===== config.mk =====
export PLATFORM = ihp-sg13g2
export DESIGN_NAME = l2_pmem_adapter
export DESIGN_NICKNAME = d
export VERILOG_FILES = /design/src/rtl/l2_pmem_adapter.sv
export SDC_FILE = /design/constraint.sdc
export NUM_CORES = 1
export LEC_CHECK = 0
export ABC_AREA = 0
export BUFFER_PORTS_ARGS = -buffer_cell sg13g2_buf_2
export CORE_ASPECT_RATIO = 1.4
export CORE_MARGIN = 30
export CORE_UTILIZATION = 50
export CTS_BUF_LIST = sg13g2_buf_2
export DETAILED_ROUTE_END_ITERATION = 8
export PLACE_DENSITY = 0.82
export SLEW_MARGIN = 40
export SYNTH_ARGS = -nofsm -noshare
export SYNTH_HDL_FRONTEND = slang
export SYNTH_SLANG_ARGS = --single-unit

===== constraint.sdc =====
create_clock -name clk -period 1.1 [get_ports clk]
set_input_delay 0.275 -clock clk [delete_from_list [all_inputs] [get_ports clk]]
set_output_delay 0.275 -clock clk [all_outputs]
set_load 0.02 [all_outputs]

===== src/rtl/l2_pmem_adapter.sv =====
// l2_pmem_adapter
//
// Memory-side responder for the L2 physical-memory port. Each accepted
// 256-bit line read or write is turned into one 4-beat, 64-bit burst on the
// burst memory interface. Every accepted request gets a single-cycle pmem_resp.
//
// Ports
//   clk, rst          clock, synchronous active-low reset
//   pmem_read/write   line request, held by the requester until pmem_resp
//   pmem_address      line address, bits [4:0] ignored
//   pmem_wdata        write line, captured when the request is accepted
//   pmem_rdata        read line, valid while pmem_resp=1, held until the next
//                     read's first beat
//   pmem_resp         one-cycle completion pulse
//   mem_read/write    burst request towards memory
//   mem_address       line-aligned burst address
//   mem_burst_o       current write beat
//   mem_burst_i       read beat, valid with mem_resp
//   mem_resp          beat strobe, four per burst
//   rd_count/wr_count completed transaction counters
//
// Optional feature: define L2_ADAPTER_STATS_EN to build the completion
// counters. Without it, rd_count/wr_count are tied to zero.
//
// state    | meaning
// ---------+-------------------------------------------------------------
// IDLE     | waiting for a request; write wins when both are high
// RD_BURST | mem_read high, collecting four beats into pmem_rdata
// WR_BURST | mem_write high, presenting wbuf one beat at a time
// DONE     | pmem_resp pulse, back to IDLE unconditionally

module l2_pmem_adapter (
    input  logic         clk,
    input  logic         rst,
    input  logic         pmem_read,
    input  logic         pmem_write,
    input  logic [31:0]  pmem_address,
    input  logic [255:0] pmem_wdata,
    output logic [255:0] pmem_rdata,
    output logic         pmem_resp,
    output logic         mem_read,
    output logic         mem_write,
    output logic [31:0]  mem_address,
    output logic [63:0]  mem_burst_o,
    input  logic [63:0]  mem_burst_i,
    input  logic         mem_resp,
    output logic [31:0]  rd_count,
    output logic [31:0]  wr_count
);

    typedef enum logic [1:0] {
        IDLE     = 2'd0,
        RD_BURST = 2'd1,
        WR_BURST = 2'd2,
        DONE     = 2'd3
    } state_t;

    state_t         state;
    state_t         state_next;
    logic [1:0]     beat;
    logic [26:0]    addr_q;
    logic [255:0]   wbuf;
    logic [255:0]   rdata_q;
    logic [7:0]     beat_lsb;

    // Offset-within-line bits are deliberately dropped: bursts are line aligned.
    logic           unused_addr_bits;
    assign unused_addr_bits = ^pmem_address[4:0];

    assign beat_lsb = {beat, 6'b0};

    // State register
    always_ff @(posedge clk) begin
        if (!rst) begin
            state <= IDLE;
        end else begin
            state <= state_next;
        end
    end

    // Next-state logic
    always_comb begin
        state_next = state;
        case (state)
            IDLE: begin
                if (pmem_write) begin
                    state_next = WR_BURST;
                end else if (pmem_read) begin
                    state_next = RD_BURST;
                end
            end
            RD_BURST: begin
                if (mem_resp && (beat == 2'd3)) begin
                    state_next = DONE;
                end
            end
            WR_BURST: begin
                if (mem_resp && (beat == 2'd3)) begin
                    state_next = DONE;
                end
            end
            DONE: begin
                state_next = IDLE;
            end
            default: begin
                state_next = IDLE;
            end
        endcase
    end

    // Datapath registers. mem_resp outside a burst state falls through the
    // default arm and changes nothing.
    always_ff @(posedge clk) begin
        if (!rst) begin
            beat    <= 2'd0;
            addr_q  <= '0;
            wbuf    <= '0;
            rdata_q <= '0;
        end else begin
            case (state)
                IDLE: begin
                    if (pmem_write) begin
                        addr_q <= pmem_address[31:5];
                        wbuf   <= pmem_wdata;
                        beat   <= 2'd0;
                    end else if (pmem_read) begin
                        addr_q <= pmem_address[31:5];
                        beat   <= 2'd0;
                    end
                end
                RD_BURST: begin
                    if (mem_resp) begin
                        rdata_q[beat_lsb +: 64] <= mem_burst_i;
                        beat                    <= beat + 2'd1;
                    end
                end
                WR_BURST: begin
                    if (mem_resp) begin
                        beat <= beat + 2'd1;
                    end
                end
                default: begin
                end
            endcase
        end
    end

    // Outputs decoded from registered state only
    always_comb begin
        mem_read    = 1'b0;
        mem_write   = 1'b0;
        pmem_resp   = 1'b0;
        mem_burst_o = '0;
        case (state)
            RD_BURST: mem_read = 1'b1;
            WR_BURST: begin
                mem_write   = 1'b1;
                mem_burst_o = wbuf[beat_lsb +: 64];
            end
            DONE:     pmem_resp = 1'b1;
            default: begin
            end
        endcase
    end

    assign mem_address = {addr_q, 5'b0};
    assign pmem_rdata  = rdata_q;

`ifdef L2_ADAPTER_STATS_EN
    // Remembers which kind of burst is in flight so DONE knows which counter to bump.
    logic           op_is_write;
    logic [31:0]    rd_count_q;
    logic [31:0]    wr_count_q;

    always_ff @(posedge clk) begin
        if (!rst) begin
            op_is_write <= 1'b0;
            rd_count_q  <= '0;
            wr_count_q  <= '0;
        end else begin
            if (state == IDLE) begin
                if (pmem_write) begin
                    op_is_write <= 1'b1;
                end else if (pmem_read) begin
                    op_is_write <= 1'b0;
                end
            end
            if (state == DONE) begin
                if (op_is_write) begin
                    wr_count_q <= wr_count_q + 32'd1;
                end else begin
                    rd_count_q <= rd_count_q + 32'd1;
                end
            end
        end
    end

    assign rd_count = rd_count_q;
    assign wr_count = wr_count_q;
`else
    assign rd_count = '0;
    assign wr_count = '0;
`endif

endmodule


==> results of run 1 <==
layer usage:
layer	vias to the layer above	global-route usage [%]	routed length (um)
Metal1	13300	-	-
Metal2	17500	44.6	103000
Metal3	4617	28.9	104000
Metal4	363	3.02	41700
Metal5	-	0.446	4310
through the flow:
| step | setup WS [ps] | cell area [um^2] |
|---|---|---|
| floorplan | -20.1 | 54400 |
| global placement | -105 | 62700 |
| detailed placement | -342 | 62800 |
| CTS | -777 | 77800 |
| global route | -995 | 81400 |
| finish | -840 | 81400 |
synthesized netlist by cell type (all sizes together), types with 2 or more instances:
cell and instances:
dfrbpq 543, and3 2, nor2b 5, buf 386, and2 386, nand3b 2
nor4 2, nand3 286, a21oi 287, o21ai 285, mux2 256, nand2 2
mux4 64, inv 4, or2 2, nor2 3
power groups by stage:
stage	clock [mW]	combinational, mW	sequential (mW)
3_3_place_gp	0	4.05	28.1
6_report	10.8	7.04	27.7
3_5_place_dp	0	4.15	28.1
2_1_floorplan	0	2.43	28.1
5_1_grt	11.0	7.17	27.7
4_1_cts	8.64	5.37	27.7
sequential cells by signal (all words and copies together), names as in the netlist:
name        cells
addr_q         27
beat            2
pmem_rdata    256
state           2
wbuf          256
area by class of cell:
class | instances | area, um^2
timing repair buffer | 1928 | 29100
sequential | 543 | 27100
multi-input combinational | 1585 | 18700
fill | 2452 | 17500
tie | 612 | 4440
clock buffer | 177 | 1610
clock inverter | 67 | 408
inverter | 4 | 21.8
tightest hold or removal path: cells and delay by family:
kind / cells / cell delay (ps)
buf+inv: 4 / 460
compound gates: 1 / 30
repair_timing:
item	in CTS	in global routing
hold buffers	350	0
pin swaps	34	63
endpoints found under the hold margin	542	0
resized for setup	817	220
setup buffers	214	173
setup endpoints to repair	781	891
cells by family (layout without fill, tap and decap cells):
kind of cell	after synthesis	in the layout	share of synthesized area, %
buf+inv	390	2176	9.51
compound gates	574	574	10.4
other cells	2	612	0.0291
mux	320	320	14.2
xor+xnor	1	1	0.0291
simple gates	690	690	12.6
flops	543	543	53.2
final timing paths:
kind / slack (ps) / end / depth (start not counted) / startpoint
setup / recovery: -840 / mem_burst_o[27] / 5 / beat[1]$_SDFFE_PN0P_
hold reg to reg: 320 / wbuf[241]$_SDFFE_PN0P_ / 2 / wbuf[241]$_SDFFE_PN0P_
setup reg to reg: -320 / addr_q[5]$_SDFFE_PN0P_ / 9 / state[1]$_SDFFE_PN0P_
hold / removal: 90 / wbuf[251]$_SDFFE_PN0P_ / 5 / rst
==> impl_metrics.tcl, run 1 <==
set metrics [dict create \
    synth.top_cell.area_share_pct 53.2 \
    synth.largest_area_cell "dfrbpq_1" \
    die_area_mm2 0.142 \
    hold_violations 0 \
    drv_slew 0 \
    final_common_cell "buf_2" \
    clock_sinks 543 \
    slew_headroom_pct 87.4 \
    powerDensity_mw_per_mm2 559 \
    cp_slowest_cell "dfrbpq_2" \
    drive_gt1_share_pct 32.1 \
    clk_pin_slew_worst_paths_ps 60 \
    worstPathCellList "buf_8, buf_16, mux4_1, and2_1, buf_2" \
    ant_nets 0 \
    yosys.cell_types.count 28 \
    wl_um 254000 \
    tightest_slew_ps 316 \
    path_class "reg -> out" \
    peakVddDrop_v 0.0224 \
    final_nets 5203 \
    area_growth_pct 62.9 \
    syn_area_mm2 0.0500 \
    clockBufferDepth 4 \
    core_area_mm2 0.0989 \
    cts_tree "built" \
    whs_ps 95.0 \
    violations "max-fanout violations, negative setup slack" \
    fmax_mhz 515 \
    vias 35800 \
    first_pass_iters 5 \
    synth_flop_cell "dfrbpq_1" \
    dpl.hpwl_um 115000 \
    fin_util_pct 82.3 \
    p_leak_nw 2220 \
    setup_viol 889 \
    gp_congestion 0.655 \
    cts-root-buf "buf_2" \
    io_pins 776 \
    fanout_violations 1 \
    io_buffer_count 701 \
    fin_worst_skew_ps 65.2 \
    critPathCaptureType "output port" \
    combPwrFrac_pct 15.5 \
    crit_arrival_ps 1670 \
    ys_seq_area_share_pct 53.2 \
    antenna_found_initial 3 \
    drt_iter0_drc 5295 \
    rsz0062_at_grt "yes" \
    critPathMaxStageDelay_ps 240 \
    post-route-period-util_pct 176 \
    synth.area.top_cells "dfrbpq_1 53%, mux2_1 9.3%, and2_1 7.0%" \
    rows 98 \
    insertedDiodeCount 0 \
    fin_crit_ps 1940 \
    grt_pass1_vias 31100 \
    status "finished, violations left" \
    grt_pass1_wl_um 294000 \
    die_w_um 327 \
    vias_per_cell 7.29 \
    n_tap_cell 0 \
    cpLargestDelayFamily "buffers and inverters" \
    intPower_mw 34.1 \
    ys_ff_latch 543 \
    route.detailed.drc 0 \
    avgSynthCellArea_um2 19.8 \
    syn_inst 2520 \
    fin_setup_tns_ps -205380 \
    switching_share_pct 24.9 \
    yosysWarnings 1 \
    clk_latency_ps 750 \
    place_inst 3947 \
    drv_cap 0 \
    switchingPower_mw 11.4 \
    power_frac_clock_pct 23.6 \
    final_cells 4916 \
    min_path_type "in -> reg" \
    p_seq_share_pct 60.9 \
    power_mw 45.5 \
    path_buf_inv 3 \
    cts_made_buffers 172 \
    grt_max_degree 17 \
    die_h_um 434 \
    grt-ovfl-total 0 \
    start_kind "flip-flop" \
    setup_ws_ps -840 \
    crit_required_ps 820 \
    cts_max_level 5 \
    post_drt_wl_per_cell_um 51.6 \
    crit_fanout 8 \
    grt_use_total_pct 18.8 \
    initial_core_util_pct 50.5 \
    layout_common_cells "654 x buf_2, 543 x tiehi, 522 x buf_1" \
]
Power figures use the tool's default switching activity.
==> run 2: changes to the inputs <==
--- a/config.mk
+++ b/config.mk
@@ -7,9 +7,11 @@
 export LEC_CHECK = 0
 export ABC_AREA = 0
 export BUFFER_PORTS_ARGS = -buffer_cell sg13g2_buf_2
+export CELL_PAD_IN_SITES_DETAIL_PLACEMENT = 1
+export CELL_PAD_IN_SITES_GLOBAL_PLACEMENT = 2
 export CORE_ASPECT_RATIO = 1.4
 export CORE_MARGIN = 30
-export CORE_UTILIZATION = 50
+export CORE_UTILIZATION = 34
 export CTS_BUF_LIST = sg13g2_buf_2
 export DETAILED_ROUTE_END_ITERATION = 8
 export PLACE_DENSITY = 0.82
==> impl_metrics.tcl, run 2 (same netlist as run 1, synthesis figures left out) <==
set metrics [dict create \
    power_frac_clock_pct 21.3 \
    die_h_um 514 \
    hold_violations 0 \
    combPwrFrac_pct 18.4 \
    p_leak_nw 4080 \
    cts_max_level 5 \
    violations "max-fanout violations, negative setup slack" \
    cts-root-buf "buf_2" \
    pre_cts_ws_ps -405 \
    io_buffer_count 701 \
    fin_worst_skew_ps 72.8 \
    core_area_mm2 0.146 \
    cts_made_buffers 175 \
    hold_end "wbuf[6]$_SDFFE_PN0P_" \
    status "finished, violations left" \
    cts_tree "built" \
    crit_fanout 7 \
    setup_ws_ps -928 \
    grt_pass1_wl_um 267000 \
    final_common_cell "buf_2" \
    r2r-end "beat[0]$_SDFFE_PN0P_" \
    worstHoldPathCells 4 \
    route.detailed.drc 0 \
    r2r-start "state[1]$_SDFFE_PN0P_" \
    crit_arrival_ps 1750 \
    fanout_violations 1 \
    path_class "reg -> out" \
    tightest_slew_ps 375 \
    dpl.hpwl_um 125000 \
    n_tap_cell 0 \
    first_pass_iters 5 \
    io_pins 776 \
    gp_congestion 0.628 \
    clk_pin_slew_worst_paths_ps 70 \
    crit_required_ps 820 \
    rsz0062_at_grt "yes" \
    powerDensity_mw_per_mm2 525 \
    grt-ovfl-total 0 \
    place_inst 3961 \
    hp-start "pmem_wdata[6]" \
    grt_pass1_vias 29000 \
    min_path_type "in -> reg" \
    final_cells 5102 \
    fillers 8749 \
    slew_headroom_pct 85.1 \
    fin_util_pct 60.3 \
    switching_share_pct 22.9 \
    intPower_mw 35.5 \
    clock_sinks 543 \
    vias_per_cell 6.40 \
    clockBufferDepth 4 \
    grt_max_degree 17 \
    fmax_mhz 493 \
    peakVddDrop_v 0.0174 \
    post_drt_wl_per_cell_um 47.4 \
    r2r_cells 23 \
    layout_common_cells "605 x buf_2, 543 x tiehi, 493 x dlygate4sd3_1" \
    initial_core_util_pct 34.3 \
    p_seq_share_pct 60.3 \
    start_kind "flip-flop" \
    die_w_um 384 \
    die_area_mm2 0.197 \
    rows 119 \
    fin_setup_tns_ps -243250 \
    ant_nets 0 \
    drv_slew 0 \
    r2r_setup_slack_ps -700 \
    wl_um 242000 \
    final_nets 5392 \
    antenna_found_initial 14 \
    fin_area_mm2 0.0878 \
    placed_area_mm2 0.0632 \
    drv_cap 0 \
    grt_use_total_pct 12.2 \
    clk_latency_ps 800 \
    drive_gt1_share_pct 32.7 \
    drt_iter0_drc 3242 \
    setup_viol 892 \
    fin_crit_ps 2030 \
    area_growth_pct 75.7 \
    switchingPower_mw 10.5 \
    post-route-period-util_pct 184 \
    critPathCaptureType "output port" \
    vias 32600 \
]
## run 2: cell count changes in the layout (fill, tap and decap cells not counted), moves of 4 or more
cell,delta
dlygate4sd3_1,+143
buf_16,+85
buf_2,-49
buf_1,-39
buf_8,+26
buf_4,+20
a21oi_1,-10
a21oi_2,+10
antennanp,+8
dfrbpq_1,-4
dfrbpq_2,+4
inv_4,-4
## run 2: timing repair
item | 4_1_cts | 5_1_grt
endpoints found under the setup margin | 870 | 891
setup buffers | 226 | 197
resized for setup | 1061 | 274
endpoints found under the hold margin | 542 | 139
gates cloned | 0 | 0
pin swaps | 258 | 167
hold buffers | 354 | 139
## run 2: power groups by stage
stage	Sequential (mW)	Clock, mW	Combinational, mW
final	27.8	9.82	8.46
after global placement	28.1	0	4.27
after detailed placement	28.1	0	4.33
after CTS	27.7	8.75	6.64
after global routing	27.8	10.6	8.78
after floorplan	28.1	0	2.43
## run 2: how the worst max path moves through the flow
stage | start | slack [ps] | cells past startpoint | endpoint
floorplan | beat[1]$_SDFFE_PN0P_ | -20 | 4 | mem_burst_o[10]
global placement | state[1]$_SDFFE_PN0P_ | -160 | 8 | wbuf[9]$_SDFFE_PN0P_
detailed placement | pmem_write | -400 | 9 | wbuf[136]$_SDFFE_PN0P_
CTS | beat[1]$_SDFFE_PN0P_ | -900 | 5 | mem_burst_o[16]
global route | beat[1]$_SDFFE_PN0P_ | -1150 | 6 | mem_burst_o[41]
finish | beat[1]$_SDFFE_PN0P_ | -930 | 6 | mem_burst_o[41]
## run 2: per-layer routing
| layer | track usage (%) | wire length [um] |
|---|---|---|
| Metal4 | 0.544 | 22900 |
| Metal2 | 32.9 | 132000 |
| Metal3 | 17.2 | 86100 |
| Metal5 | 0 | 485 |
## run 2: cell type report
type                            count  area, um^2  area share [%]
Antenna cell                        8        43.5          0.0496
Clock buffer                      177        1610            1.83
Clock inverter                     59         336           0.382
Inverter                            4        23.6          0.0269
Multi-Input combinational cell   1585       18800            21.4
Sequential cell                   543       27100            30.9
Tie cell                          612        4440            5.06
Timing Repair Buffer             2114       35400            40.4
## run 2: metrics by stage
stage	total power [mW]	hold slack, ps
2_1_floorplan	30.5	281
3_3_place_gp	32.3	290
3_5_place_dp	32.4	297
4_1_cts	43.1	20.8
5_1_grt	47.1	-57.9
6_report	46.1	107
## run 2: critical path: stages (launching register included)
cell      delay (ps)
dfrbpq_2         220
buf_8             90
buf_16            80
buf_2             90
mux4_1           260
and2_1           150
buf_4            130
==> run 3: changes to the inputs <==
--- a/config.mk
+++ b/config.mk
@@ -11,10 +11,9 @@
 export CELL_PAD_IN_SITES_GLOBAL_PLACEMENT = 2
 export CORE_ASPECT_RATIO = 1.4
 export CORE_MARGIN = 30
-export CORE_UTILIZATION = 34
-export CTS_BUF_LIST = sg13g2_buf_2
+export CORE_UTILIZATION = 33
 export DETAILED_ROUTE_END_ITERATION = 8
-export PLACE_DENSITY = 0.82
+export PLACE_DENSITY = 0.8
 export SLEW_MARGIN = 40
 export SYNTH_ARGS = -nofsm -noshare
 export SYNTH_HDL_FRONTEND = slang
==> impl_metrics.tcl, run 3 (same netlist as run 1, synthesis figures left out) <==
set metrics [dict create \
    drv_cap 0 \
    cts_hold_buffers 0 \
    path_class "reg -> out" \
    setup_viol 606 \
    layout_common_cells "719 x buf_2, 543 x tiehi, 540 x dfrbpq_1" \
    clockBufferDepth 3 \
    gp_congestion 0.633 \
    setup_ws_ps -423 \
    placed_area_mm2 0.0638 \
    cts_max_level 4 \
    final_cells 4122 \
    worstPathCellList "buf_8, buf_4, mux4_1, and2_1, buf_2" \
    n_tap_cell 0 \
    violations "max-fanout violations, negative setup slack" \
    area_growth_pct 48.9 \
    vias 22600 \
    start_kind "flip-flop" \
    cpLargestDelayFamily "buffers and inverters" \
    fin_util_pct 49.5 \
    vias_per_cell 5.48 \
    place_inst 3959 \
    whs_ps 105 \
    grt-ovfl-total 0 \
    dpl.hpwl_um 129000 \
    slew_headroom_pct 90.8 \
    path_buf_inv 3 \
    cts-root-buf "buf_16" \
    drive_gt1_share_pct 30.3 \
    clk_pin_slew_worst_paths_ps 20 \
    io_pins 776 \
    cp_slowest_cell "mux4_1" \
    fin_area_mm2 0.0744 \
    hold_violations 0 \
    first_pass_iters 5 \
    insertedDiodeCount 0 \
    fmax_mhz 657 \
    core_area_mm2 0.150 \
    grt_pass1_vias 25000 \
    wl_um 158000 \
    critPathMaxStageDelay_ps 240 \
    ant_nets 0 \
    grt_pass1_wl_um 220000 \
    io_buffer_count 701 \
    pre_cts_ws_ps -421 \
    status "finished, violations left" \
    initial_core_util_pct 33.3 \
    final_common_cell "buf_2" \
    grt_use_total_pct 9.84 \
    die_area_mm2 0.202 \
    fin_crit_ps 1520 \
    fin_setup_tns_ps -81480 \
    powerDensity_mw_per_mm2 716 \
    min_path_type "in -> reg" \
    die_h_um 520 \
    p_leak_nw 5070 \
    route.detailed.drc 0 \
    final_nets 4468 \
    crit_arrival_ps 1250 \
    power_mw 53.3 \
    peakVddDrop_v 0.0164 \
    tightest_slew_ps 231 \
    cts_tree "built" \
    drv_slew 0 \
    die_w_um 389 \
    clk_latency_ps 340 \
    clock_sinks 543 \
    grt_max_degree 17 \
    rows 121 \
    fanout_violations 1 \
    antenna_found_initial 2 \
    critPathCaptureType "output port" \
    post_drt_wl_per_cell_um 38.4 \
    fin_worst_skew_ps 6.43 \
    crit_required_ps 820 \
    cts_made_buffers 85 \
    rsz0062_at_grt "yes" \
    drt_iter0_drc 1063 \
    post-route-period-util_pct 138 \
    crit_fanout 6 \
]
-- run 3: repair_timing --
| item | in CTS | in global routing |
|---|---|---|
| gates resized for setup | 404 | 101 |
| setup buffers | 47 | 38 |
| endpoints found under the setup margin | 582 | 608 |
| pin swaps | 352 | 128 |
-- run 3: worst register-to-register path, stage by stage, from the launching register on --
cell and delay, ps:
dfrbpq_2 190, buf_8 80, buf_16 70, buf_16 70
or2_2 210, buf_16 120, buf_1 100, buf_8 80
buf_16 70, o21ai_1 110, a21oi_1 80
-- run 3: report_power, final --
group          internal [mW]  switching, mW  total [mW]
clock                   12.8           6.42        19.2
combinational           3.44           2.71        6.16
sequential              27.6          0.247        27.9
total                   43.9           9.38        53.3
-- run 3: final timing paths --
kind                                               from                      end  slack [ps]  cells past startpoint
worst max-delay path               beat[1]$_SDFFE_PN0P_          mem_burst_o[21]        -420                      5
worst min-delay path                     pmem_wdata[44]    wbuf[44]$_SDFFE_PN0P_         110                      3
worst max register to register    state[1]$_SDFFE_PN0P_    wbuf[50]$_SDFFE_PN0P_        -200                     10
worst min register to register  addr_q[16]$_SDFFE_PN0P_  addr_q[16]$_SDFFE_PN0P_         300                      2
-- run 3: metal layers --
metal   GRT usage, %  routed length, um  part of all wire, %  vias up
Metal5             0                 75                0.047        -
Metal1             -                  -                    -    11900
Metal3          17.4              77300                   49      235
Metal2          22.3              79800                   50    10500
Metal4             0               1140                 0.72        8
-- run 3: final cells by class --
class / instances / area, um^2
inverters: 4 / 23.6
repair buffers: 1280 / 20300
clock buffers: 97 / 4400
tie cells: 612 / 4440
fillers: 9561 / 75800
flip-flops and latches: 543 / 26600
clock inverters: 1 / 5.44
multi-input cells: 1585 / 18700
